The PDK used here is IHP SG13G2 with a modified .lib file: the timing, capacitance and power values were changed, while the .lef, .gds and wire RC files are unchanged. All results below are for the modified .lib, and differ from what the original PDK gives.

$ cat src/rtl/lsu_byte_sequencer_if.sv
// Request/response handshake and byte-wide memory port of the load/store sequencer.
interface lsu_byte_sequencer_if #(parameter int ADDR_W = 9);
  logic              req_valid;
  logic              req_ready;
  logic              req_write;
  logic [1:0]        req_size;
  logic              req_sign;
  logic [ADDR_W-1:0] req_addr;
  logic [31:0]       req_wdata;
  logic              resp_valid;
  logic [31:0]       resp_rdata;
  logic              resp_fault;
  logic              mem_enable;
  logic              mem_write;
  logic [ADDR_W-1:0] mem_addr;
  logic [7:0]        mem_wdata;
  logic [7:0]        mem_rdata;

  modport master (
    output req_valid, req_write, req_size, req_sign, req_addr, req_wdata, mem_rdata,
    input  req_ready, resp_valid, resp_rdata, resp_fault,
           mem_enable, mem_write, mem_addr, mem_wdata
  );

  modport slave (
    input  req_valid, req_write, req_size, req_sign, req_addr, req_wdata, mem_rdata,
    output req_ready, resp_valid, resp_rdata, resp_fault,
           mem_enable, mem_write, mem_addr, mem_wdata
  );
endinterface

$ cat src/rtl/lsu_byte_sequencer.sv
// Byte-serial load/store sequencer: alignment check, big-endian byte transfers,
// load assembly with sign/zero extension and a one-cycle completion pulse.
module lsu_byte_sequencer #(
  parameter int ADDR_W = 9
) (
  input  logic               clk,
  input  logic               reset,
  lsu_byte_sequencer_if.slave bus
);

  typedef enum logic [1:0] {IDLE = 2'd0, ACCESS = 2'd1, RESP = 2'd2} state_t;

  state_t            state, state_nxt;
  logic              wr_q, sign_q, fault_q;
  logic [1:0]        size_q, cnt_q, last_idx, sel;
  logic [ADDR_W-1:0] base_q, last_addr_q, cur_addr;
  logic [31:0]       wdata_q, acc_q;
  logic [7:0]        store_byte;
  logic              req_fault, in_access, in_resp;

  function automatic logic [31:0] extend_load(input logic [31:0] acc,
                                              input logic [1:0]  size,
                                              input logic        sgn);
    logic signed [31:0] ext;
    case (size)
      2'b00:   ext = {{24{sgn & acc[7]}}, acc[7:0]};
      2'b01:   ext = {{16{sgn & acc[15]}}, acc[15:0]};
      default: ext = acc;
    endcase
    return ext;
  endfunction

  always_comb begin
    req_fault = (bus.req_size == 2'b11) ||
                (bus.req_size == 2'b01 && bus.req_addr[0]) ||
                (bus.req_size == 2'b10 && bus.req_addr[1:0] != 2'b00);
    case (size_q)
      2'b00:   last_idx = 2'd0;
      2'b01:   last_idx = 2'd1;
      default: last_idx = 2'd3;
    endcase
    cur_addr = base_q + ADDR_W'(cnt_q);
    // Store bytes leave most-significant first, so index down from the top.
    sel        = last_idx - cnt_q;
    store_byte = wdata_q[{sel, 3'b000} +: 8];
  end

  always_comb begin
    state_nxt = state;
    case (state)
      IDLE:    if (bus.req_valid) state_nxt = req_fault ? RESP : ACCESS;
      ACCESS:  if (cnt_q == last_idx) state_nxt = RESP;
      RESP:    state_nxt = IDLE;
      default: state_nxt = IDLE;
    endcase
  end

  always_ff @(posedge clk) begin
    if (reset) begin
      state       <= IDLE;
      wr_q        <= 1'b0;
      sign_q      <= 1'b0;
      fault_q     <= 1'b0;
      size_q      <= 2'b00;
      cnt_q       <= 2'd0;
      base_q      <= '0;
      last_addr_q <= '0;
      wdata_q     <= 32'd0;
      acc_q       <= 32'd0;
    end else begin
      state <= state_nxt;
      case (state)
        IDLE: if (bus.req_valid) begin
          wr_q    <= bus.req_write;
          size_q  <= bus.req_size;
          sign_q  <= bus.req_sign;
          base_q  <= bus.req_addr;
          wdata_q <= bus.req_wdata;
          fault_q <= req_fault;
          cnt_q   <= 2'd0;
          acc_q   <= 32'd0;
        end
        ACCESS: begin
          acc_q       <= {acc_q[23:0], bus.mem_rdata};
          last_addr_q <= cur_addr;
          if (cnt_q != last_idx) cnt_q <= cnt_q + 2'd1;
        end
        default: ;
      endcase
    end
  end

  // Reset masks the port immediately so an aborted store issues no further byte.
  assign in_access      = (state == ACCESS) && !reset;
  assign in_resp        = (state == RESP) && !reset;
  assign bus.req_ready  = (state == IDLE) && !reset;
  assign bus.mem_enable = in_access;
  assign bus.mem_write  = in_access && wr_q;
  assign bus.mem_wdata  = (in_access && wr_q) ? store_byte : 8'd0;
  assign bus.mem_addr   = reset ? '0 : ((state == ACCESS) ? cur_addr : last_addr_q);
  assign bus.resp_valid = in_resp;
  assign bus.resp_fault = in_resp && fault_q;
  assign bus.resp_rdata = (in_resp && !wr_q && !fault_q) ? extend_load(acc_q, size_q, sign_q) : 32'd0;

endmodule

$ cat src/flat_wrapper.sv
// flat-port wrapper written by rule: the top's interface ports become plain ports
module lsu_byte_sequencer_flat 
#(
  parameter int ADDR_W = 9
)
  (clk, reset, bus_req_valid, bus_req_write, bus_req_size, bus_req_sign, bus_req_addr, bus_req_wdata, bus_mem_rdata, bus_req_ready, bus_resp_valid, bus_resp_rdata, bus_resp_fault, bus_mem_enable, bus_mem_write, bus_mem_addr, bus_mem_wdata);
  lsu_byte_sequencer_if #(.ADDR_W(ADDR_W)) bus_i ();
  input  logic clk;
  input  logic reset;
  input wire logic [$bits(bus_i.req_valid)-1:0] bus_req_valid;
  input wire logic [$bits(bus_i.req_write)-1:0] bus_req_write;
  input wire logic [$bits(bus_i.req_size)-1:0] bus_req_size;
  input wire logic [$bits(bus_i.req_sign)-1:0] bus_req_sign;
  input wire logic [$bits(bus_i.req_addr)-1:0] bus_req_addr;
  input wire logic [$bits(bus_i.req_wdata)-1:0] bus_req_wdata;
  input wire logic [$bits(bus_i.mem_rdata)-1:0] bus_mem_rdata;
  output wire logic [$bits(bus_i.req_ready)-1:0] bus_req_ready;
  output wire logic [$bits(bus_i.resp_valid)-1:0] bus_resp_valid;
  output wire logic [$bits(bus_i.resp_rdata)-1:0] bus_resp_rdata;
  output wire logic [$bits(bus_i.resp_fault)-1:0] bus_resp_fault;
  output wire logic [$bits(bus_i.mem_enable)-1:0] bus_mem_enable;
  output wire logic [$bits(bus_i.mem_write)-1:0] bus_mem_write;
  output wire logic [$bits(bus_i.mem_addr)-1:0] bus_mem_addr;
  output wire logic [$bits(bus_i.mem_wdata)-1:0] bus_mem_wdata;
  assign bus_i.req_valid = bus_req_valid;
  assign bus_i.req_write = bus_req_write;
  assign bus_i.req_size = bus_req_size;
  assign bus_i.req_sign = bus_req_sign;
  assign bus_i.req_addr = bus_req_addr;
  assign bus_i.req_wdata = bus_req_wdata;
  assign bus_i.mem_rdata = bus_mem_rdata;
  assign bus_req_ready = bus_i.req_ready;
  assign bus_resp_valid = bus_i.resp_valid;
  assign bus_resp_rdata = bus_i.resp_rdata;
  assign bus_resp_fault = bus_i.resp_fault;
  assign bus_mem_enable = bus_i.mem_enable;
  assign bus_mem_write = bus_i.mem_write;
  assign bus_mem_addr = bus_i.mem_addr;
  assign bus_mem_wdata = bus_i.mem_wdata;
  lsu_byte_sequencer #(.ADDR_W(ADDR_W)) u_core (.clk(clk), .reset(reset), .bus(bus_i));
endmodule
$ cat config.mk
export PLATFORM = ihp-sg13g2
export DESIGN_NAME = lsu_byte_sequencer_flat
export DESIGN_NICKNAME = d
export VERILOG_FILES = /design/src/rtl/lsu_byte_sequencer_if.sv /design/src/rtl/lsu_byte_sequencer.sv /design/src/flat_wrapper.sv
export SDC_FILE = /design/constraint.sdc
export NUM_CORES = 1
export LEC_CHECK = 0
export ABC_AREA = 1
export BUFFER_PORTS_ARGS = -buffer_cell sg13g2_buf_4
export CAP_MARGIN = 25
export CORE_MARGIN = 35
export CORE_UTILIZATION = 45
export DETAILED_ROUTE_END_ITERATION = 8
export LIB_FILES = /design/modified/sg13g2_stdcell_typ_1p20V_25C.lib
export PLACE_DENSITY = 0.65
export SYNTH_ARGS = -nofsm -noshare
export SYNTH_HDL_FRONTEND = slang
export SYNTH_SLANG_ARGS = --single-unit
$ cat constraint.sdc
create_clock -name clk -period 0.9 [get_ports clk]
set_input_delay 0.135 -clock clk [delete_from_list [all_inputs] [get_ports clk]]
set_output_delay 0.135 -clock clk [all_outputs]
set_load 0.05 [all_outputs]
$ cat ihp-sg13g2_excerpts/config.mk
# From ihp-sg13g2/config.mk (excerpt)
# A value set with ?= is a default, which the design's own settings replace.
export DONT_USE_CELLS += \
sg13g2_lgcp_1 \
sg13g2_sighold \
sg13g2_slgcp_1 \
sg13g2_dfrbp_2
export CORE_MARGIN ?= 17.5
export PLACE_DENSITY ?= 0.65
export MIN_ROUTING_LAYER    ?= Metal2
export MAX_ROUTING_LAYER    ?= Metal5
$ cat ihp-sg13g2_excerpts/tech.lef
# From ihp-sg13g2/lef/sg13g2_tech.lef (excerpt)
LAYER Metal2
  TYPE ROUTING ;
  DIRECTION VERTICAL ;
  PITCH 0.48 ;
  WIDTH 0.20 ;
END Metal2
LAYER Metal3
  TYPE ROUTING ;
  DIRECTION HORIZONTAL ;
  PITCH 0.42 ;
  WIDTH 0.20 ;
END Metal3
LAYER Metal4
  TYPE ROUTING ;
  DIRECTION VERTICAL ;
  PITCH 0.48 ;
  WIDTH 0.20 ;
END Metal4
LAYER Metal5
  TYPE ROUTING ;
  DIRECTION HORIZONTAL ;
  PITCH 0.42 ;
  WIDTH 0.20 ;
END Metal5
# From ihp-sg13g2/lef/sg13g2_stdcell.lef (excerpt)
SITE CoreSite
  CLASS CORE ;
  SIZE 0.48 BY 3.78 ;
END CoreSite
$ cat ihp-sg13g2_excerpts/setRC.tcl
# From ihp-sg13g2/setRC.tcl (excerpt)
# kohm/um and pF/um, for estimates until the routed wires are extracted.
set_layer_rc -layer Metal2 -resistance 2.53519E-03 -capacitance 1.69121E-04
set_layer_rc -layer Metal3 -resistance 1.54329E-03 -capacitance 1.82832E-04
set_layer_rc -layer Metal4 -resistance 6.31424E-04 -capacitance 1.66454E-04
set_layer_rc -layer Metal5 -resistance 6.84051E-04 -capacitance 8.57431E-05
set_wire_rc -signal -resistance 2.07259E-03 -capacitance 1.73072E-04
set_wire_rc -clock -resistance 2.48603E-03 -capacitance 1.44812E-04
$ cat ihp-sg13g2_excerpts/modified/cells.lib
/* Modified .lib (not the original IHP SG13G2 values) */
/* An excerpt, not the whole library; the values are the modified ones that the flow read. Cells:
   for some kinds of gate, the type with the most total area after synthesis of the first run. It
   also covers part of the worst setup path after synthesis of the first run. Delay tables are given
   for some arcs of that path, cut to the rows and columns near its slews and loads. Further tables
   are examples, with their first few index points only. Everything else is left out. */
/* /design/modified/sg13g2_stdcell_typ_1p20V_25C.lib (modified) */
library (sg13g2_stdcell_typ_1p20V_25C) {
  delay_model : table_lookup;
  capacitive_load_unit (1,pf);
  leakage_power_unit : "1pW";
  time_unit : "1ns";
  voltage_unit : "1V";
  nom_voltage : 1.2;
  power_lut_template (POWER_7x7ds1) {
    variable_1 : input_transition_time;
    variable_2 : total_output_net_capacitance;
  }
  lu_table_template (TIMING_DELAY_7x7ds1) {
    variable_1 : input_net_transition;
    variable_2 : total_output_net_capacitance;
  }
  power_lut_template (passive_POWER_7x1ds1) {
    variable_1 : input_transition_time;
  }
  cell (sg13g2_a21oi_1) {
    area : 9.072;
    cell_leakage_power : 66.3967;
    pin (Y) {
      direction : "output";
      function : "!((A1*A2)+B1)";
      timing () {
        related_pin : "A1";
        timing_sense : negative_unate;
        timing_type : combinational;
        cell_rise (TIMING_DELAY_7x7ds1) {
          index_1 ("0.0186, 0.0966");
          index_2 ("0.001, 0.0234");
          values ( \
            "0.0267388, 0.101861", \
            "0.0414092, 0.120362" \
          );
        }
      }
      internal_power () {
        related_pin : "B1";
        rise_power (POWER_7x7ds1) {
          index_1 ("0.0186, 0.0966, 0.174");
          index_2 ("0.001, 0.0234");
          values ( \
            "0.00271188, 0.00325296", \
            "0.00264, 0.00295201", \
            "0.00282622, 0.00285944" \
          );
        }
      }
    }
    pin (A1) {
      direction : "input";
      capacitance : 0.00394824;
      rise_capacitance : 0.00391156;
      fall_capacitance : 0.00398492;
    }
    pin (A2) {
      direction : "input";
      capacitance : 0.00399483;
      rise_capacitance : 0.00405552;
      fall_capacitance : 0.00393414;
    }
    pin (B1) {
      direction : "input";
      capacitance : 0.00377056;
      rise_capacitance : 0.00386293;
      fall_capacitance : 0.0036782;
    }
  }
  cell (sg13g2_buf_1) {
    area : 7.2576;
    cell_leakage_power : 69.4997;
    pin (X) {
      direction : "output";
      function : "A";
    }
    pin (A) {
      direction : "input";
      capacitance : 0.00330455;
      rise_capacitance : 0.00334739;
      fall_capacitance : 0.00326171;
    }
  }
  cell (sg13g2_buf_4) {
    area : 14.5152;
    pin (X) {
      direction : "output";
      function : "A";
      timing () {
        related_pin : "A";
        timing_sense : positive_unate;
        timing_type : combinational;
        cell_fall (TIMING_DELAY_7x7ds1) {
          index_1 ("0.0186, 0.0966, 0.174");
          index_2 ("0.001, 0.0936, 0.156");
          values ( \
            "0.0393401, 0.079787, 0.102097", \
            "0.0629024, 0.103985, 0.126394", \
            "0.0784507, 0.120847, 0.143236" \
          );
        }
      }
    }
    pin (A) {
      direction : "input";
      capacitance : 0.00540514;
      rise_capacitance : 0.00563443;
      fall_capacitance : 0.00517586;
    }
  }
  cell (sg13g2_dfrbpq_1) {
    area : 48.9888;
    cell_leakage_power : 362.466;
    pin (Q) {
      direction : "output";
      function : "IQ";
      timing () {
        related_pin : "CLK";
        timing_sense : non_unate;
        timing_type : rising_edge;
        cell_fall (TIMING_DELAY_7x7ds1) {
          index_1 ("0.0186, 0.0966");
          index_2 ("0.001, 0.0234, 0.039");
          values ( \
            "0.0987424, 0.133836, 0.155988", \
            "0.122812, 0.157986, 0.180226" \
          );
        }
      }
    }
    pin (CLK) {
      direction : "input";
      capacitance : 0.00307434;
      rise_capacitance : 0.00329598;
      fall_capacitance : 0.00281577;
      internal_power () {
        rise_power (passive_POWER_7x1ds1) {
          index_1 ("0.0186, 0.0966");
          values ( \
            "0.00938978, 0.00906142" \
          );
        }
      }
    }
    pin (D) {
      direction : "input";
      capacitance : 0.00157578;
      rise_capacitance : 0.00156458;
      fall_capacitance : 0.00158699;
    }
    pin (RESET_B) {
      direction : "input";
      capacitance : 0.00564619;
      rise_capacitance : 0.00565721;
      fall_capacitance : 0.005637;
    }
    ff (IQ,IQN) {
      clear : "RESET_B'";
      clocked_on : "CLK";
      next_state : "D";
    }
  }
  cell (sg13g2_inv_1) {
    area : 5.4432;
    cell_leakage_power : 34.6518;
    pin (Y) {
      direction : "output";
      function : "!(A)";
      timing () {
        related_pin : "A";
        timing_sense : negative_unate;
        timing_type : combinational;
        cell_fall (TIMING_DELAY_7x7ds1) {
          index_1 ("0.174, 0.3294, 0.6408");
          index_2 ("0.001, 0.0234");
          values ( \
            "0.0302441, 0.091137", \
            "0.0383809, 0.121704", \
            "0.0495398, 0.166855" \
          );
        }
      }
    }
    pin (A) {
      direction : "input";
      capacitance : 0.00283878;
      rise_capacitance : 0.00289001;
      fall_capacitance : 0.00278755;
    }
  }
  cell (sg13g2_inv_2) {
    area : 7.2576;
    pin (Y) {
      direction : "output";
      function : "!(A)";
      timing () {
        related_pin : "A";
        timing_sense : negative_unate;
        timing_type : combinational;
        cell_fall (TIMING_DELAY_7x7ds1) {
          index_1 ("0.174, 0.3294");
          index_2 ("0.001, 0.0468");
          values ( \
            "0.0257773, 0.090714", \
            "0.0323597, 0.121126" \
          );
        }
      }
    }
    pin (A) {
      direction : "input";
      capacitance : 0.00561813;
      rise_capacitance : 0.00571864;
      fall_capacitance : 0.00551762;
    }
  }
  cell (sg13g2_nand2_1) {
    area : 7.2576;
    cell_leakage_power : 68.2463;
    pin (Y) {
      direction : "output";
      function : "!(A*B)";
      timing () {
        related_pin : "A";
        timing_sense : negative_unate;
        timing_type : combinational;
        cell_rise (TIMING_DELAY_7x7ds1) {
          index_1 ("0.0186, 0.0966, 0.174");
          index_2 ("0.001, 0.0234");
          values ( \
            "0.0140852, 0.0538534", \
            "0.0270975, 0.0802981", \
            "0.0335912, 0.101251" \
          );
        }
      }
    }
    pin (A) {
      direction : "input";
      capacitance : 0.00349198;
      rise_capacitance : 0.00354244;
      fall_capacitance : 0.00344151;
    }
    pin (B) {
      direction : "input";
      capacitance : 0.00360353;
      rise_capacitance : 0.0037462;
      fall_capacitance : 0.00346084;
    }
  }
  cell (sg13g2_nor2_1) {
    area : 7.2576;
    cell_leakage_power : 71.3142;
    pin (Y) {
      direction : "output";
      function : "!(A+B)";
    }
    pin (A) {
      direction : "input";
      capacitance : 0.00380085;
      rise_capacitance : 0.00376523;
      fall_capacitance : 0.00383647;
    }
    pin (B) {
      direction : "input";
      capacitance : 0.00364882;
      rise_capacitance : 0.00374096;
      fall_capacitance : 0.00355668;
    }
  }
  cell (sg13g2_nor2b_1) {
    area : 9.072;
    pin (Y) {
      direction : "output";
      function : "!(A+!B_N)";
      timing () {
        related_pin : "A";
        timing_sense : negative_unate;
        timing_type : combinational;
        cell_rise (TIMING_DELAY_7x7ds1) {
          index_1 ("0.0186, 0.0966");
          index_2 ("0.039, 0.0648");
          values ( \
            "0.183362, 0.288692", \
            "0.208487, 0.314216" \
          );
        }
      }
    }
    pin (A) {
      direction : "input";
      capacitance : 0.00365435;
      rise_capacitance : 0.00374673;
      fall_capacitance : 0.00356198;
    }
    pin (B_N) {
      direction : "input";
      capacitance : 0.00283241;
      rise_capacitance : 0.00287016;
      fall_capacitance : 0.00279467;
    }
  }
  cell (sg13g2_nor3_2) {
    area : 16.3296;
    pin (Y) {
      direction : "output";
      function : "!(A+B+C)";
      timing () {
        related_pin : "A";
        timing_sense : negative_unate;
        timing_type : combinational;
        cell_rise (TIMING_DELAY_7x7ds1) {
          index_1 ("0.0186, 0.0966");
          index_2 ("0.0468, 0.078, 0.1296");
          values ( \
            "0.194904, 0.292399, 0.453285", \
            "0.214328, 0.312176, 0.473563" \
          );
        }
      }
      timing () {
        related_pin : "C";
        timing_sense : negative_unate;
        timing_type : combinational;
        cell_rise (TIMING_DELAY_7x7ds1) {
          index_1 ("0.0186, 0.0966");
          index_2 ("0.001, 0.0468, 0.078");
          values ( \
            "0.0328715, 0.180003, 0.277439", \
            "0.0493645, 0.200816, 0.29876" \
          );
        }
      }
    }
    pin (A) {
      direction : "input";
      capacitance : 0.00719961;
      rise_capacitance : 0.00711739;
      fall_capacitance : 0.00728184;
    }
    pin (B) {
      direction : "input";
      capacitance : 0.00718975;
      rise_capacitance : 0.00718769;
      fall_capacitance : 0.0071918;
    }
    pin (C) {
      direction : "input";
      capacitance : 0.00696481;
      rise_capacitance : 0.00717894;
      fall_capacitance : 0.00675067;
    }
  }
  cell (sg13g2_o21ai_1) {
    area : 9.072;
    cell_leakage_power : 116.509;
    pin (Y) {
      direction : "output";
      function : "!((A1+A2)*B1)";
      timing () {
        related_pin : "A1";
        timing_sense : negative_unate;
        timing_type : combinational;
        cell_rise (TIMING_DELAY_7x7ds1) {
          index_1 ("0.0186, 0.0966, 0.174");
          index_2 ("0.001, 0.0234, 0.039");
          values ( \
            "0.0360944, 0.120759, 0.178731", \
            "0.0514881, 0.138257, 0.196383", \
            "0.0614974, 0.153233, 0.211571" \
          );
        }
      }
      internal_power () {
        related_pin : "B1";
        rise_power (POWER_7x7ds1) {
          index_1 ("0.0186, 0.0966");
          index_2 ("0.001, 0.0234");
          values ( \
            "0.00181245, 0.00236207", \
            "0.00164831, 0.00210947" \
          );
        }
      }
    }
    pin (A1) {
      direction : "input";
      capacitance : 0.00438302;
      rise_capacitance : 0.00450343;
      fall_capacitance : 0.0042626;
    }
    pin (A2) {
      direction : "input";
      capacitance : 0.00434278;
      rise_capacitance : 0.0045858;
      fall_capacitance : 0.00409976;
    }
    pin (B1) {
      direction : "input";
      capacitance : 0.00417252;
      rise_capacitance : 0.00428951;
      fall_capacitance : 0.00405553;
    }
  }
  cell (sg13g2_tiehi) {
    area : 7.2576;
    cell_leakage_power : 45.2916;
    pin (L_HI) {
      direction : "output";
      function : "1";
    }
  }
  cell (sg13g2_xnor2_1) {
    area : 14.5152;
    cell_leakage_power : 151.918;
    pin (Y) {
      direction : "output";
      function : "!(A^B)";
      timing () {
        related_pin : "A";
        timing_sense : non_unate;
        timing_type : combinational;
        cell_rise (TIMING_DELAY_7x7ds1) {
          index_1 ("0.0186, 0.0966, 0.174");
          index_2 ("0.001, 0.0234");
          values ( \
            "0.0331816, 0.113713", \
            "0.0499821, 0.133336", \
            "0.0604188, 0.150284" \
          );
        }
      }
    }
    pin (A) {
      direction : "input";
      capacitance : 0.00607153;
      rise_capacitance : 0.00610738;
      fall_capacitance : 0.00603569;
    }
    pin (B) {
      direction : "input";
      capacitance : 0.00549537;
      rise_capacitance : 0.00551838;
      fall_capacitance : 0.00547237;
    }
  }
}
Results with the modified .lib:
Yosys cells after proc, flatten, opt, wreduce, memory -nomap -nowiden
Cells that the tools add are included.
{ "op_classes": {"addsub": 3, "n_mul": 0, "div": 0, "n_lt_le_gt_ge": 0, "n_eq_ne": 11, "shift": 1, "n_mux": 15, "bitwise": 2, "reduce_logical": 22} }
{ "op_table": {"columns": ["operator", "count"], "rows": [
  ["one-hot mux 32 bit (2 select lines)", 2],
  ["2-to-1 mux 32 bit", 2],
  ["variable part select 32 x 6 -> 8 bit", 1],
  ["2-to-1 mux 9 bit", 2],
  ["one-hot mux 2 bit (2 select lines)", 3],
  ["2-to-1 mux 2 bit", 5],
  ["adder 9 x 2 -> 9 bit", 1],
  ["logical AND 1 bit", 9],
  ["2-to-1 mux 8 bit", 1],
  ["== test 2 x 1 -> 1 bit (second input constant)", 3],
  ["== test 2 bit (second input constant)", 3],
  ["AND reduction 2 bit", 3],
  ["zero test 2 bit", 2],
  ["inequality test 2 x 1 -> 1 bit (second input constant)", 2],
  ["nonzero test 2 bit", 2],
  ["zero test 1 bit", 3],
  ["AND reduction 3 bit", 1],
  ["adder 2 x 1 -> 2 bit (second input constant)", 1],
  ["AND 1 bit", 2],
  ["== test 2 bit", 1],
  ["logical OR 1 bit", 2],
  ["inequality test 2 bit", 1],
  ["inequality test 2 bit (second input constant)", 1],
  ["subtractor 2 bit", 1]
]} }
{ "word_totals": {"ff_bits": 91, "latchBits": 0, "mem_bits_rw": 0, "romBits": 0, "in_bits": 56, "word_cells": 64, "memories": 0} }

Longest topological paths before layout
Gate-level depths: netlist of the first run.
{ "depth": {"word_depth": 7, "ltp_mapped": 10, "ltp_nobuf": 10} }

Least setup slack after synthesis of the first run
No wires, ideal clock.
{ "synth_timing": {"path_kind": "flip-flop to output port", "startpoint": "register u_core.state[0]", "endpoint": "output bus_resp_rdata[0]", "t_arrival_ns": 0.925, "required_ns": 0.765, "slack_ns": -0.160, "path_stages_with_launch": 7, "path_buffers": 1, "path_cell_list": "dfrbpq_1 > nor3_2 > inv_1 > nor3_2 > inv_2 > buf_4 > nor2b_1"} }
{ "synth_via": {"elab_chain_cells": 5} }
{ "synth_rtl": {"columns": ["item", "line_no", "rtl"], "rows": [
  ["start, declared", "lsu_byte_sequencer.sv:13", "state_t state, state_nxt;"],
  ["start signal, assigned", "lsu_byte_sequencer.sv:71", "state <= state_nxt;"],
  ["== test 2 bit", "lsu_byte_sequencer.sv:95", "assign in_resp = (state == RESP) && !reset;"],
  ["logical AND 1 bit", "lsu_byte_sequencer.sv:95", null],
  ["via bus_resp_valid", "flat_wrapper.sv:18", "output wire logic [$bits(bus_i.resp_valid)-1:0] bus_resp_valid;"],
  ["logical AND 1 bit (2 in series)", "lsu_byte_sequencer.sv:103", "assign bus.resp_rdata = (in_resp && !wr_q && !fault_q) ? extend_load(acc_q, size_q, sign_q) : 32'd0;"],
  ["2-to-1 mux 32 bit", "lsu_byte_sequencer.sv:103", null],
  ["end, declared", "flat_wrapper.sv:19", "output wire logic [$bits(bus_i.resp_rdata)-1:0] bus_resp_rdata;"]
]} }
The timed path passes the listed nets, and every way through them passes these cells.

Worst setup path after layout of the first run
{ "layout_timing": {"startpoint": "register u_core.cnt_q[1]", "endpoint": "output bus_mem_addr[7]"} }
{ "layout_via": {"elab_chain_cells": 3} }
{ "layout_rtl": {"columns": ["item", "line_no", "rtl"], "rows": [
  ["start, declared", "lsu_byte_sequencer.sv:15", "logic [1:0] size_q, cnt_q, last_idx, sel;"],
  ["start signal, assigned", "lsu_byte_sequencer.sv:86", "if (cnt_q != last_idx) cnt_q <= cnt_q + 2'd1;"],
  ["adder 9 x 2 -> 9 bit", "lsu_byte_sequencer.sv:42", "cur_addr = base_q + ADDR_W'(cnt_q);"],
  ["2-to-1 mux 9 bit (2 in series)", "lsu_byte_sequencer.sv:100", "assign bus.mem_addr = reset ? '0 : ((state == ACCESS) ? cur_addr : last_addr_q);"],
  ["end, declared", "flat_wrapper.sv:23", "output wire logic [$bits(bus_i.mem_addr)-1:0] bus_mem_addr;"]
]} }
Every way passes these cells.

The excerpt's cells in the synthesized netlist of the first run
{ "synth_cell_usage": {"columns": ["lib_cell", "count", "total_area_um2"], "rows": [
  ["dfrbpq_1", 91, 4458.0],
  ["o21ai_1", 76, 689.5],
  ["a21oi_1", 64, 580.6],
  ["inv_1", 104, 566.1],
  ["nor2_1", 39, 283.0],
  ["nand2_1", 38, 275.8],
  ["buf_1", 32, 232.2],
  ["nor2b_1", 10, 90.7],
  ["xnor2_1", 4, 58.1],
  ["nor3_2", 2, 32.7],
  ["buf_4", 1, 14.5],
  ["inv_2", 2, 14.5],
  ["tiehi", 1, 7.3],
  ["other types (12)", 110, 1123.5],
  ["total", 574, 8426.4]
]} }

Slew, load and delay along the worst setup path after synthesis of the first run
No wires, ideal clock.
{ "synth_path_start": {"path_kind": "flip-flop to output port", "launch_clk_at_ns": 0.0000} }
{ "synth_path_arcs": {"columns": ["lib_cell", "pins", "edge_in_out", "input_transition_ns", "load_cap_pF", "arc_delay_ns", "out_arrival_ns"], "rows": [
  ["dfrbpq_1", "CLK->Q", "rise->fall", 0.0000, 0.0265, 0.1324, 0.1324],
  ["nor3_2", "A->Y", "fall->rise", 0.0562, 0.0529, 0.2233, 0.3558],
  ["inv_1", "A->Y", "rise->fall", 0.2546, 0.0103, 0.0646, 0.4204],
  ["nor3_2", "C->Y", "fall->rise", 0.0475, 0.0353, 0.1505, 0.5709],
  ["inv_2", "A->Y", "rise->fall", 0.1798, 0.0254, 0.0610, 0.6319],
  ["buf_4", "A->X", "fall->fall", 0.0439, 0.0352, 0.0620, 0.6939],
  ["nor2b_1", "A->Y", "fall->rise", 0.0264, 0.0500, 0.2308, 0.9247]
]} }
{ "synth_path_end": {"t_arrival_ns": 0.9247, "required_ns": 0.7650, "slack_ns": -0.1597} }

Results with the modified .lib:
==> impl_metrics.yaml, run 1 <==
sta:
  finalHoldViolations: 0
  layout_setup_ws_ns: -0.157
  max_clock_freq_mhz: 946
  finalCriticalPeriod_ns: 1.06
  fin_crit_sh: 1.17
  drv_slew: 0
  setup_tns_ns: -4.95
  worst_slew_pin_slew_ns: 0.160
  slew_headroom: 0.936
  setup_violations: 48
  finalClockSkew_ns: 0.00583
  fanout_violations: 1
  rsz0062_at_grt: "yes"
drt:
  routed.top_layer: "Metal4"
  routedWlPerCell_um: 23.8
  wl_metal4_um: 420
  drc_errors: 0
  routed_wl_um: 21600
  drtIter0Drc: 223
  wl_metal2_um: 12200
  ant_nets: 0
  viasPerCell: 5.15
  wl_metal3_um: 9000
  detailroute.via_count: 4672
  drtPass1Iterations: 4
global_routing:
  grt_pass1_wl_um: 32700
  grt_max_degree: 17
  grt_overflow: 0
  grt_usage: 0.0667
  antenna_found_initial: 0
  grt_pass1_vias: 4910
clocking:
  cts.clk_slew.worst_paths_ns: 0.02
  cts_htree_levels: 4
  root_buffer: "buf_4"
  clockBufferDepth: 2
  clock-sinks: 91
  clk_latency_ns: 0.24
  cts_tree: "built"
  cts_buffers: 17
hold_path:
  hold_end: "u_core.wdata_q[28]"
  min_path_cells: 3
  hp-start: "bus_req_wdata[28]"
  hold_path_class: "in2reg"
placed_design:
  io_buffers: 109
  hpwl_um: 16500
  gp_congestion: 0.529
  place_area_mm2: 0.0111
  place_inst: 804
outcome:
  violations: "max-fanout violations, negative setup slack"
  status: "finished, violations left"
worst_setup_path:
  crit_fanout: 4
  start_kind: "flop"
  ff2ff_setup_slack_ns: 0.13
  end_kind: "primary output"
  crit_type: "reg2out"
  critPathRequiredTime_ns: 0.76
  arrival_ns: 0.92
  r2r-end: "u_core.base_q[3]"
  reg2reg_depth: 8
  r2r_start: "u_core.state[1]"
power:
  ir_worst_vdd_mv: 13.3
  leakage_nw: 310
  p_per_area_mw_per_mm2: 701
  power_w: 0.00924
yosys:
  syn_area_per_cell_um2: 14.7
  synthTopCellsByCount: "inv_1 (104), dfrbpq_1 (91), o21ai_1 (76)"
  yosysTopAreaCell: "dfrbpq_1"
  seq_area_frac_synth: 0.529
  synth_warnings: 1
  netlist-cell-type-count: 25
  ys_ff_latch: 91
  synthCells: 574
  ys_dominant_reg_cell: "dfrbpq_1"
  synth_top_area_share: 0.529
  syn_area_mm2: 0.00843
  synth_most_common_cell: "inv_1"
  yosys-top-cells-area: "dfrbpq_1 (53%), o21ai_1 (8.2%), a21oi_1 (6.9%)"
cells_and_area:
  finalNonFillerCells: 908
  final_area_mm2: 0.0132
  area_growth_syn_to_layout_pct: 56.5
  fin_util: 0.729
  antennaDiodeCount: 0
  layout.nets: 961
  drive_above_1_share: 0.262
floorplan:
  start_util: 0.466
  nWellTaps: 0
  die_h_um: 207
  ios: 110
  rows: 35
  dieArea_mm2: 0.0428
  chipWidth_um: 207
  design.core.area_mm2: 0.0181
flow_run:
  drv_cap: 0
==> final cells by class <==
class,instances,area (um^2)
flip-flops and latches,91,4470
clock buffers,22,428
repair buffers,261,3790
fillers,832,4910
tie cells,91,660
multi-input cells,337,3180
inverters,106,664
==> worst max-delay path, stage by stage (launching register included) <==
cell and delay, ns:
dfrbpq_2 0.14, nor2_2 0.03, o21ai_1 0.07, nand4_1 0.10, nor2b_2 0.07, nand3_1 0.09, buf_1 0.06, nand2b_1 0.04
a21oi_2 0.03, buf_4 0.06
==> power by group <==
part / internal (W) / switching, W / total [W]
Combinational: 0.000770 / 0.000912 / 0.00168
Clock: 0.00129 / 0.00120 / 0.00249
Sequential: 0.00494 / 0.000128 / 0.00507
==> how the worst max path moves through the flow <==
stage	start	end	slack, ns	cells past startpoint
5_1_grt	u_core.cnt_q[0]	bus_mem_addr[7]	-0.25	9
2_1_floorplan	reset	bus_resp_rdata[0]	-0.07	6
6_report	u_core.cnt_q[1]	bus_mem_addr[7]	-0.16	9
4_1_cts	u_core.cnt_q[0]	bus_mem_addr[8]	-0.16	8
3_5_place_dp	u_core.cnt_q[0]	bus_mem_wdata[3]	0.01	8
3_3_place_gp	u_core.cnt_q[0]	bus_mem_wdata[3]	0.03	8
==> repair_timing <==
| item | 4_1_cts | 5_1_grt |
|---|---|---|
| gates resized for setup | 79 | 44 |
| hold endpoints to repair | 41 | 1 |
| setup buffers | 38 | 14 |
| endpoints found under the setup margin | 48 | 50 |
| hold buffers | 41 | 1 |
| pin swaps | 22 | 25 |
==> registers in the layout, indices dropped and copies added (netlist names), 2 cells and up <==
name,cells
u_core.state,2
u_core.wdata_q,32
u_core.cnt_q,2
u_core.size_q,2
u_core.base_q,9
u_core.acc_q,32
u_core.last_addr_q,9
==> placed cells by master (no fill, tap or decap) <==
cell / netlist / final
nand3_1: 16 / 16
dlygate4sd3_1: 0 / 42
nor2_2: 1 / 3
buf_1: 32 / 71
inv_8: 0 / 1
nor2b_2: 1 / 10
xnor2_1: 4 / 4
nand4_1: 2 / 2
o21ai_1: 76 / 76
a22oi_1: 39 / 39
tiehi: 1 / 91
inv_2: 2 / 26
nand2b_1: 30 / 30
xor2_1: 2 / 2
nand2_2: 1 / 6
nor2b_1: 10 / 1
nand2_1: 38 / 33
a21o_1: 9 / 9
nor2_1: 39 / 37
buf_2: 6 / 23
buf_4: 1 / 80
a21oi_1: 64 / 57
inv_1: 104 / 74
buf_8: 0 / 64
nor4_1: 1 / 1
nor3_1: 2 / 2
dfrbpq_2: 0 / 8
a21oi_2: 0 / 7
buf_16: 0 / 3
dfrbpq_1: 91 / 83
inv_4: 0 / 5
nor3_2: 2 / 2
==> routing by layer <==
| metal | track usage | vias up |
|---|---|---|
| Metal1 | - | 2516 |
| Metal2 | 0.172 | 2065 |
| Metal3 | 0.102 | 91 |
| Metal4 | 0 | 0 |
| Metal5 | 0 | - |
==> cells by family (layout without fill, tap and decap cells) <==
logic type                after synthesis  count (layout)  synth area share
AOI/OAI and AO/OA                     188             188             0.215
buffers and inverters                 145             389             0.105
and+or+nand+nor                       143             143             0.141
DFF                                    91              91             0.529
xor gates and xnor gates                6               6            0.0103
other                                   1              91          0.000861
==> stage by stage <==
| step | hold slack [ns] | worst slack, ns |
|---|---|---|
| final | 0.0123 | -0.157 |
| after global routing | 0.00307 | -0.250 |
| after CTS | 0.00192 | -0.156 |
| after detailed placement | 0.192 | 0.0106 |
| after global placement | 0.188 | 0.0318 |
| after floorplan | 0.182 | -0.0692 |
Power figures use the tool's default switching activity.
==> inputs of run 2 (changes only) <==
--- a/config.mk
+++ b/config.mk
@@ -12,2 +12,3 @@
 export CORE_UTILIZATION = 45
+export CTS_CLUSTER_DIAMETER = 100
 export DETAILED_ROUTE_END_ITERATION = 8
==> constraint.sdc (replaced) <==
create_clock -name clk -period 0.9 [get_ports clk]
set_input_delay 0.045 -clock clk [delete_from_list [all_inputs] [get_ports clk]]
set_output_delay 0.045 -clock clk [all_outputs]
set_load 0.05 [all_outputs]
Results with the modified .lib:
==> impl_metrics.yaml, run 2 (same netlist as run 1, synthesis figures left out) <==
placed_design:
  hpwl_um: 16300
  io_buffers: 109
  place_inst: 801
  gp_congestion: 0.541
sta:
  hold_slack_ns: 0.0400
  finalHoldViolations: 0
  worst_slew_pin_slew_ns: 0.159
  fin_crit_sh: 1.10
  setup_tns_ns: -1.04
  fanout_violations: 1
  slew_headroom: 0.937
  drv_slew: 0
  finalCriticalPeriod_ns: 0.994
  rsz0062_at_grt: "yes"
  max_clock_freq_mhz: 1010
  layout_setup_ws_ns: -0.0936
  setup_violations: 31
  finalClockSkew_ns: 0.00281
worst_setup_path:
  ff2ff_setup_slack_ns: -0.09
  start_kind: "flop"
  arrival_ns: 0.95
  reg2reg_depth: 15
  critPathRequiredTime_ns: 0.85
  crit_type: "reg2out"
  endpoint: "bus_mem_addr[8]"
  end_kind: "primary output"
  r2r_start: "u_core.cnt_q[1]"
  startpoint: "u_core.cnt_q[0]"
  slowest_delay_ns: 0.12
  worstPathCellList: "nand2_2, o21ai_1, nand4_1, buf_2, nor2b_2, nand3_1, nand2b_1, a21oi_2, buf_8"
  crit_fanout: 3
  critical_path.slowest_cell: "dfrbpq_2"
  r2r-end: "u_core.cnt_q[1]"
floorplan:
  nWellTaps: 0
  ios: 110
  dieArea_mm2: 0.0428
  rows: 35
  chipWidth_um: 207
  start_util: 0.466
  design.core.area_mm2: 0.0181
  die_h_um: 207
cells_and_area:
  drive_above_1_share: 0.233
  finalNonFillerCells: 930
  layout.nets: 983
  final_cell_mix: "buf_1 (95), tiehi (91), buf_4 (83), dfrbpq_1 (83), inv_1 (77)"
  area_growth_syn_to_layout_pct: 56.7
  top_regs: "u_core.acc_q (32), u_core.wdata_q (32)"
  layout_commonest_cell: "buf_1"
  antennaDiodeCount: 0
global_routing:
  grt_usage: 0.0663
  grt_max_degree: 17
  grt_pass1_vias: 4814
  grt_overflow: 0
  grt_pass1_wl_um: 32400
  antenna_found_initial: 0
drt:
  drtPass1Iterations: 4
  detailroute.via_count: 4704
  drtIter0Drc: 190
  viasPerCell: 5.06
  routedWlPerCell_um: 23.5
  routed_wl_um: 21800
  drc_errors: 0
  ant_nets: 0
clocking:
  cts_buffers: 17
  clock-sinks: 91
  cts_htree_levels: 4
  cts.clk_slew.worst_paths_ns: 0.02
  clk_latency_ns: 0.23
  root_buffer: "buf_4"
  cts_tree: "built"
  clockBufferDepth: 2
outcome:
  status: "finished, violations left"
  violations: "max-fanout violations, negative setup slack"
hold_path:
  hold_path_class: "in2reg"
power:
  p_per_area_mw_per_mm2: 690
  leakage_nw: 304
  ir_worst_vdd_mv: 6.82
flow_run:
  drv_cap: 0
[run 2: stage by stage]
step | setup slack (ns) | cell area, um^2 | utilization | power, W
floorplan | -0.0697 | 9090 | - | 0.00588
global placement | 0.122 | 10900 | 0.602 | 0.00630
detailed placement | 0.0952 | 10900 | 0.602 | 0.00632
CTS | -0.0398 | 12900 | 0.711 | 0.00909
global route | -0.171 | 13200 | 0.730 | 0.00948
finish | -0.0936 | 13200 | 0.730 | 0.00911
[run 2: power breakdown]
group | total, W | internal [W] | switching [W]
Sequential | 0.00506 | 0.00494 | 0.000121
Clock | 0.00247 | 0.00129 | 0.00119
Combinational | 0.00158 | 0.000694 | 0.000885
Total | 0.00911 | 0.00692 | 0.00219
[run 2: routing by layer]
layer   GRT usage  wire length, um  vias to the layer above
Metal1          -                -                     2555
Metal2      0.172            12400                     2067
Metal3      0.101             8940                       82
Metal4          0              471                        0
Metal5          0                0                        -
[run 2: worst min-delay path by stage]
stage                     slack [ns]               from  cells past startpoint            endpoint
after detailed placement        0.14  bus_req_wdata[16]                      3  u_core.wdata_q[16]
after global placement          0.14   bus_req_wdata[3]                      3   u_core.wdata_q[3]
after global routing            0.03      bus_req_valid                      5  u_core.wdata_q[28]
after floorplan                 0.10    bus_req_addr[0]                      2    u_core.base_q[0]
after CTS                       0.03      bus_req_valid                      5  u_core.wdata_q[28]
final                           0.04      bus_req_valid                      5  u_core.wdata_q[28]
[run 2: repair_timing]
| item | in CTS | in global routing |
|---|---|---|
| hold buffers | 54 | 0 |
| pin swaps | 21 | 10 |
| hold endpoints to repair | 55 | 0 |
| setup buffers | 42 | 20 |
| endpoints found under the setup margin | 44 | 55 |
| resized for setup | 77 | 43 |
[run 2: layout make-up]
class / instances / area [um^2]
Timing Repair Buffer: 283 / 3840
Sequential cell: 91 / 4470
Fill cell: 824 / 4890
Clock buffer: 22 / 428
Inverter: 106 / 633
Multi-Input combinational cell: 337 / 3170
Tie cell: 91 / 660
[run 2: worst max-delay path: cells and delay by family, from the launching register on]
| family | cells | cell delay [ns] |
|---|---|---|
| compound gates | 2 | 0.12 |
| buf+inv | 2 | 0.13 |
| flops | 1 | 0.12 |
| simple gates | 5 | 0.34 |
==> inputs of run 3 (changes only) <==
Settings changed: ABC_AREA 1 to 0.
Results with the modified .lib:
==> impl_metrics.yaml, run 3 <==
yosys:
  netlist-cell-type-count: 35
  synth_most_common_cell: "nand2_1"
  synth_top_area_share: 0.513
  ys_dominant_reg_cell: "dfrbpq_1"
  syn_area_mm2: 0.00869
  yosysTopAreaCell: "dfrbpq_1"
  syn_area_per_cell_um2: 15.1
  synth_warnings: 1
  yosys-top-cells-area: "dfrbpq_1 (51%), a21oi_1 (11%), nand2_1 (10%)"
  synthTopCellsByCount: "nand2_1 (124), a21oi_1 (102), dfrbpq_1 (91)"
  seq_area_frac_synth: 0.513
  ys_ff_latch: 91
  synthCells: 574
worst_setup_path:
  arrival_ns: 0.91
  crit_type: "reg2out"
  critPathRequiredTime_ns: 0.85
  start_kind: "flop"
  crit_fanout: 7
  end_kind: "primary output"
global_routing:
  grt_max_degree: 17
  grt_pass1_vias: 4984
  grt_usage: 0.0673
  antenna_found_initial: 0
  grt_pass1_wl_um: 34300
  grt_overflow: 0
placed_design:
  pre_cts_slack_ns: 0.0779
  hpwl_um: 17100
  gp_congestion: 0.529
  io_buffers: 109
  place_area_mm2: 0.0111
cells_and_area:
  fillers: 829
  final_cell_mix: "nand2_1 (124), tiehi (91), buf_4 (88)"
  multi_input_comb_area_mm2: 0.00386
  antennaDiodeCount: 0
  top_regs: "u_core.acc_q (32), u_core.wdata_q (32)"
  final_area_mm2: 0.0139
  final-seq-area_mm2: 0.00447
  layout.nets: 952
  drive_above_1_share: 0.268
  layout_commonest_cell: "nand2_1"
  area_growth_syn_to_layout_pct: 60.5
drt:
  drtPass1Iterations: 4
  wl_metal2_um: 13400
  drtIter0Drc: 208
  drc_errors: 0
  ant_nets: 0
  detailroute.via_count: 4797
  routedWlPerCell_um: 25.0
  wl_metal3_um: 8590
  viasPerCell: 5.34
  routed_wl_um: 22500
  wl_metal4_um: 494
clocking:
  clock-sinks: 91
  cts_tree: "built"
  root_buffer: "buf_8"
  cts.clk_slew.worst_paths_ns: 0.02
  clockBufferDepth: 2
  cts_buffers: 17
  clk_latency_ns: 0.22
  cts_htree_levels: 4
sta:
  hold_slack_ns: 0.0200
  fin_crit_sh: 1.06
  fanout_violations: 1
  setup_violations: 35
  slew_headroom: 0.930
  drv_slew: 0
  layout_setup_ws_ns: -0.0573
  setup_tns_ns: -0.603
  finalCriticalPeriod_ns: 0.957
  rsz0062_at_grt: "yes"
  finalHoldViolations: 0
  finalClockSkew_ns: 0.00902
  worst_slew_pin_slew_ns: 0.175
  max_clock_freq_mhz: 1040
floorplan:
  start_util: 0.460
  ios: 110
  rows: 36
  design.core.area_mm2: 0.0189
  die_h_um: 209
  dieArea_mm2: 0.0437
  nWellTaps: 0
  chipWidth_um: 209
power:
  ir_worst_vdd_mv: 13.2
  leakage_nw: 317
  p_per_area_mw_per_mm2: 732
hold_path:
  hold_path_class: "in2reg"
flow_run:
  drv_cap: 0
outcome:
  violations: "max-fanout violations, negative setup slack"
  status: "finished, violations left"
run 3: cell types whose count changed after synthesis, moves of 24 or more:
cell,delta
a21oi_1,+38
nand2_1,+86
nor2_1,-29
inv_1,-48
o21ai_1,-66
nand2b_1,-24
run 3: critical path: stages, from the launching register on:
cell and delay, ns:
dfrbpq_1 0.12, buf_4 0.07, a22oi_1 0.08, buf_2 0.07, or3_1 0.12, and3_1 0.08
nor3_2 0.07, buf_4 0.09
run 3: repair_timing:
| action | 4_1_cts | 5_1_grt |
|---|---|---|
| setup buffers | 18 | 5 |
| resized for setup | 106 | 20 |
| hold buffers | 57 | 0 |
| endpoints found under the setup margin | 49 | 50 |
| endpoints found under the hold margin | 57 | 0 |
| pin swaps | 21 | 14 |
run 3: layout make-up:
type | instances | area share
sequential | 91 | 0.320
tie | 91 | 0.0474
clock buffer | 22 | 0.0564
timing repair buffer | 262 | 0.277
inverter | 57 | 0.0224
multi-input combinational | 376 | 0.277
run 3: through the flow:
step / utilization / cells / total power [W]
4_1_cts: 0.728 / 894 / 0.0102
2_1_floorplan: - / 664 / 0.00556
3_5_place_dp: 0.589 / 797 / 0.00589
6_report: 0.738 / 899 / 0.0102
3_3_place_gp: 0.589 / 797 / 0.00587
5_1_grt: 0.738 / 899 / 0.0105
run 3: logic make-up after synthesis:
family / count (synthesis) / share of synthesized area
and+or+nand+nor: 211 / 0.206
buffers and inverters: 106 / 0.0878
xor gates and xnor gates: 7 / 0.0117
AOI/OAI and AO/OA: 155 / 0.174
other: 1 / 0.000836
muxes: 3 / 0.00627
DFF: 91 / 0.513
run 3: metal layers:
metal   vias to the layer above  part of all wire  GRT usage
Metal2                     2128              0.60      0.181
Metal5                        -           0.00044          0
Metal4                        4             0.022   0.000780
Metal3                      110              0.38     0.0964
Metal1                     2555                 -          -
run 3: where the power goes:
part / switching [W] / total (W) / internal (W)
logic: 0.000672 / 0.00126 / 0.000592
clock network: 0.00150 / 0.00400 / 0.00250
registers: 0.0000860 / 0.00494 / 0.00486
run 3: path summary, 6_finish.rpt:
kind | startpoint | to | slack (ns) | cells after the start
worst max-delay path | u_core.cnt_q[0] | bus_mem_addr[2] | -0.06 | 7
worst max register to register | u_core.state[0] | u_core.base_q[7] | 0.10 | 8
worst min register to register | u_core.acc_q[24] | u_core.acc_q[24] | 0.18 | 2
worst min-delay path | bus_req_valid | u_core.state[1] | 0.02 | 3
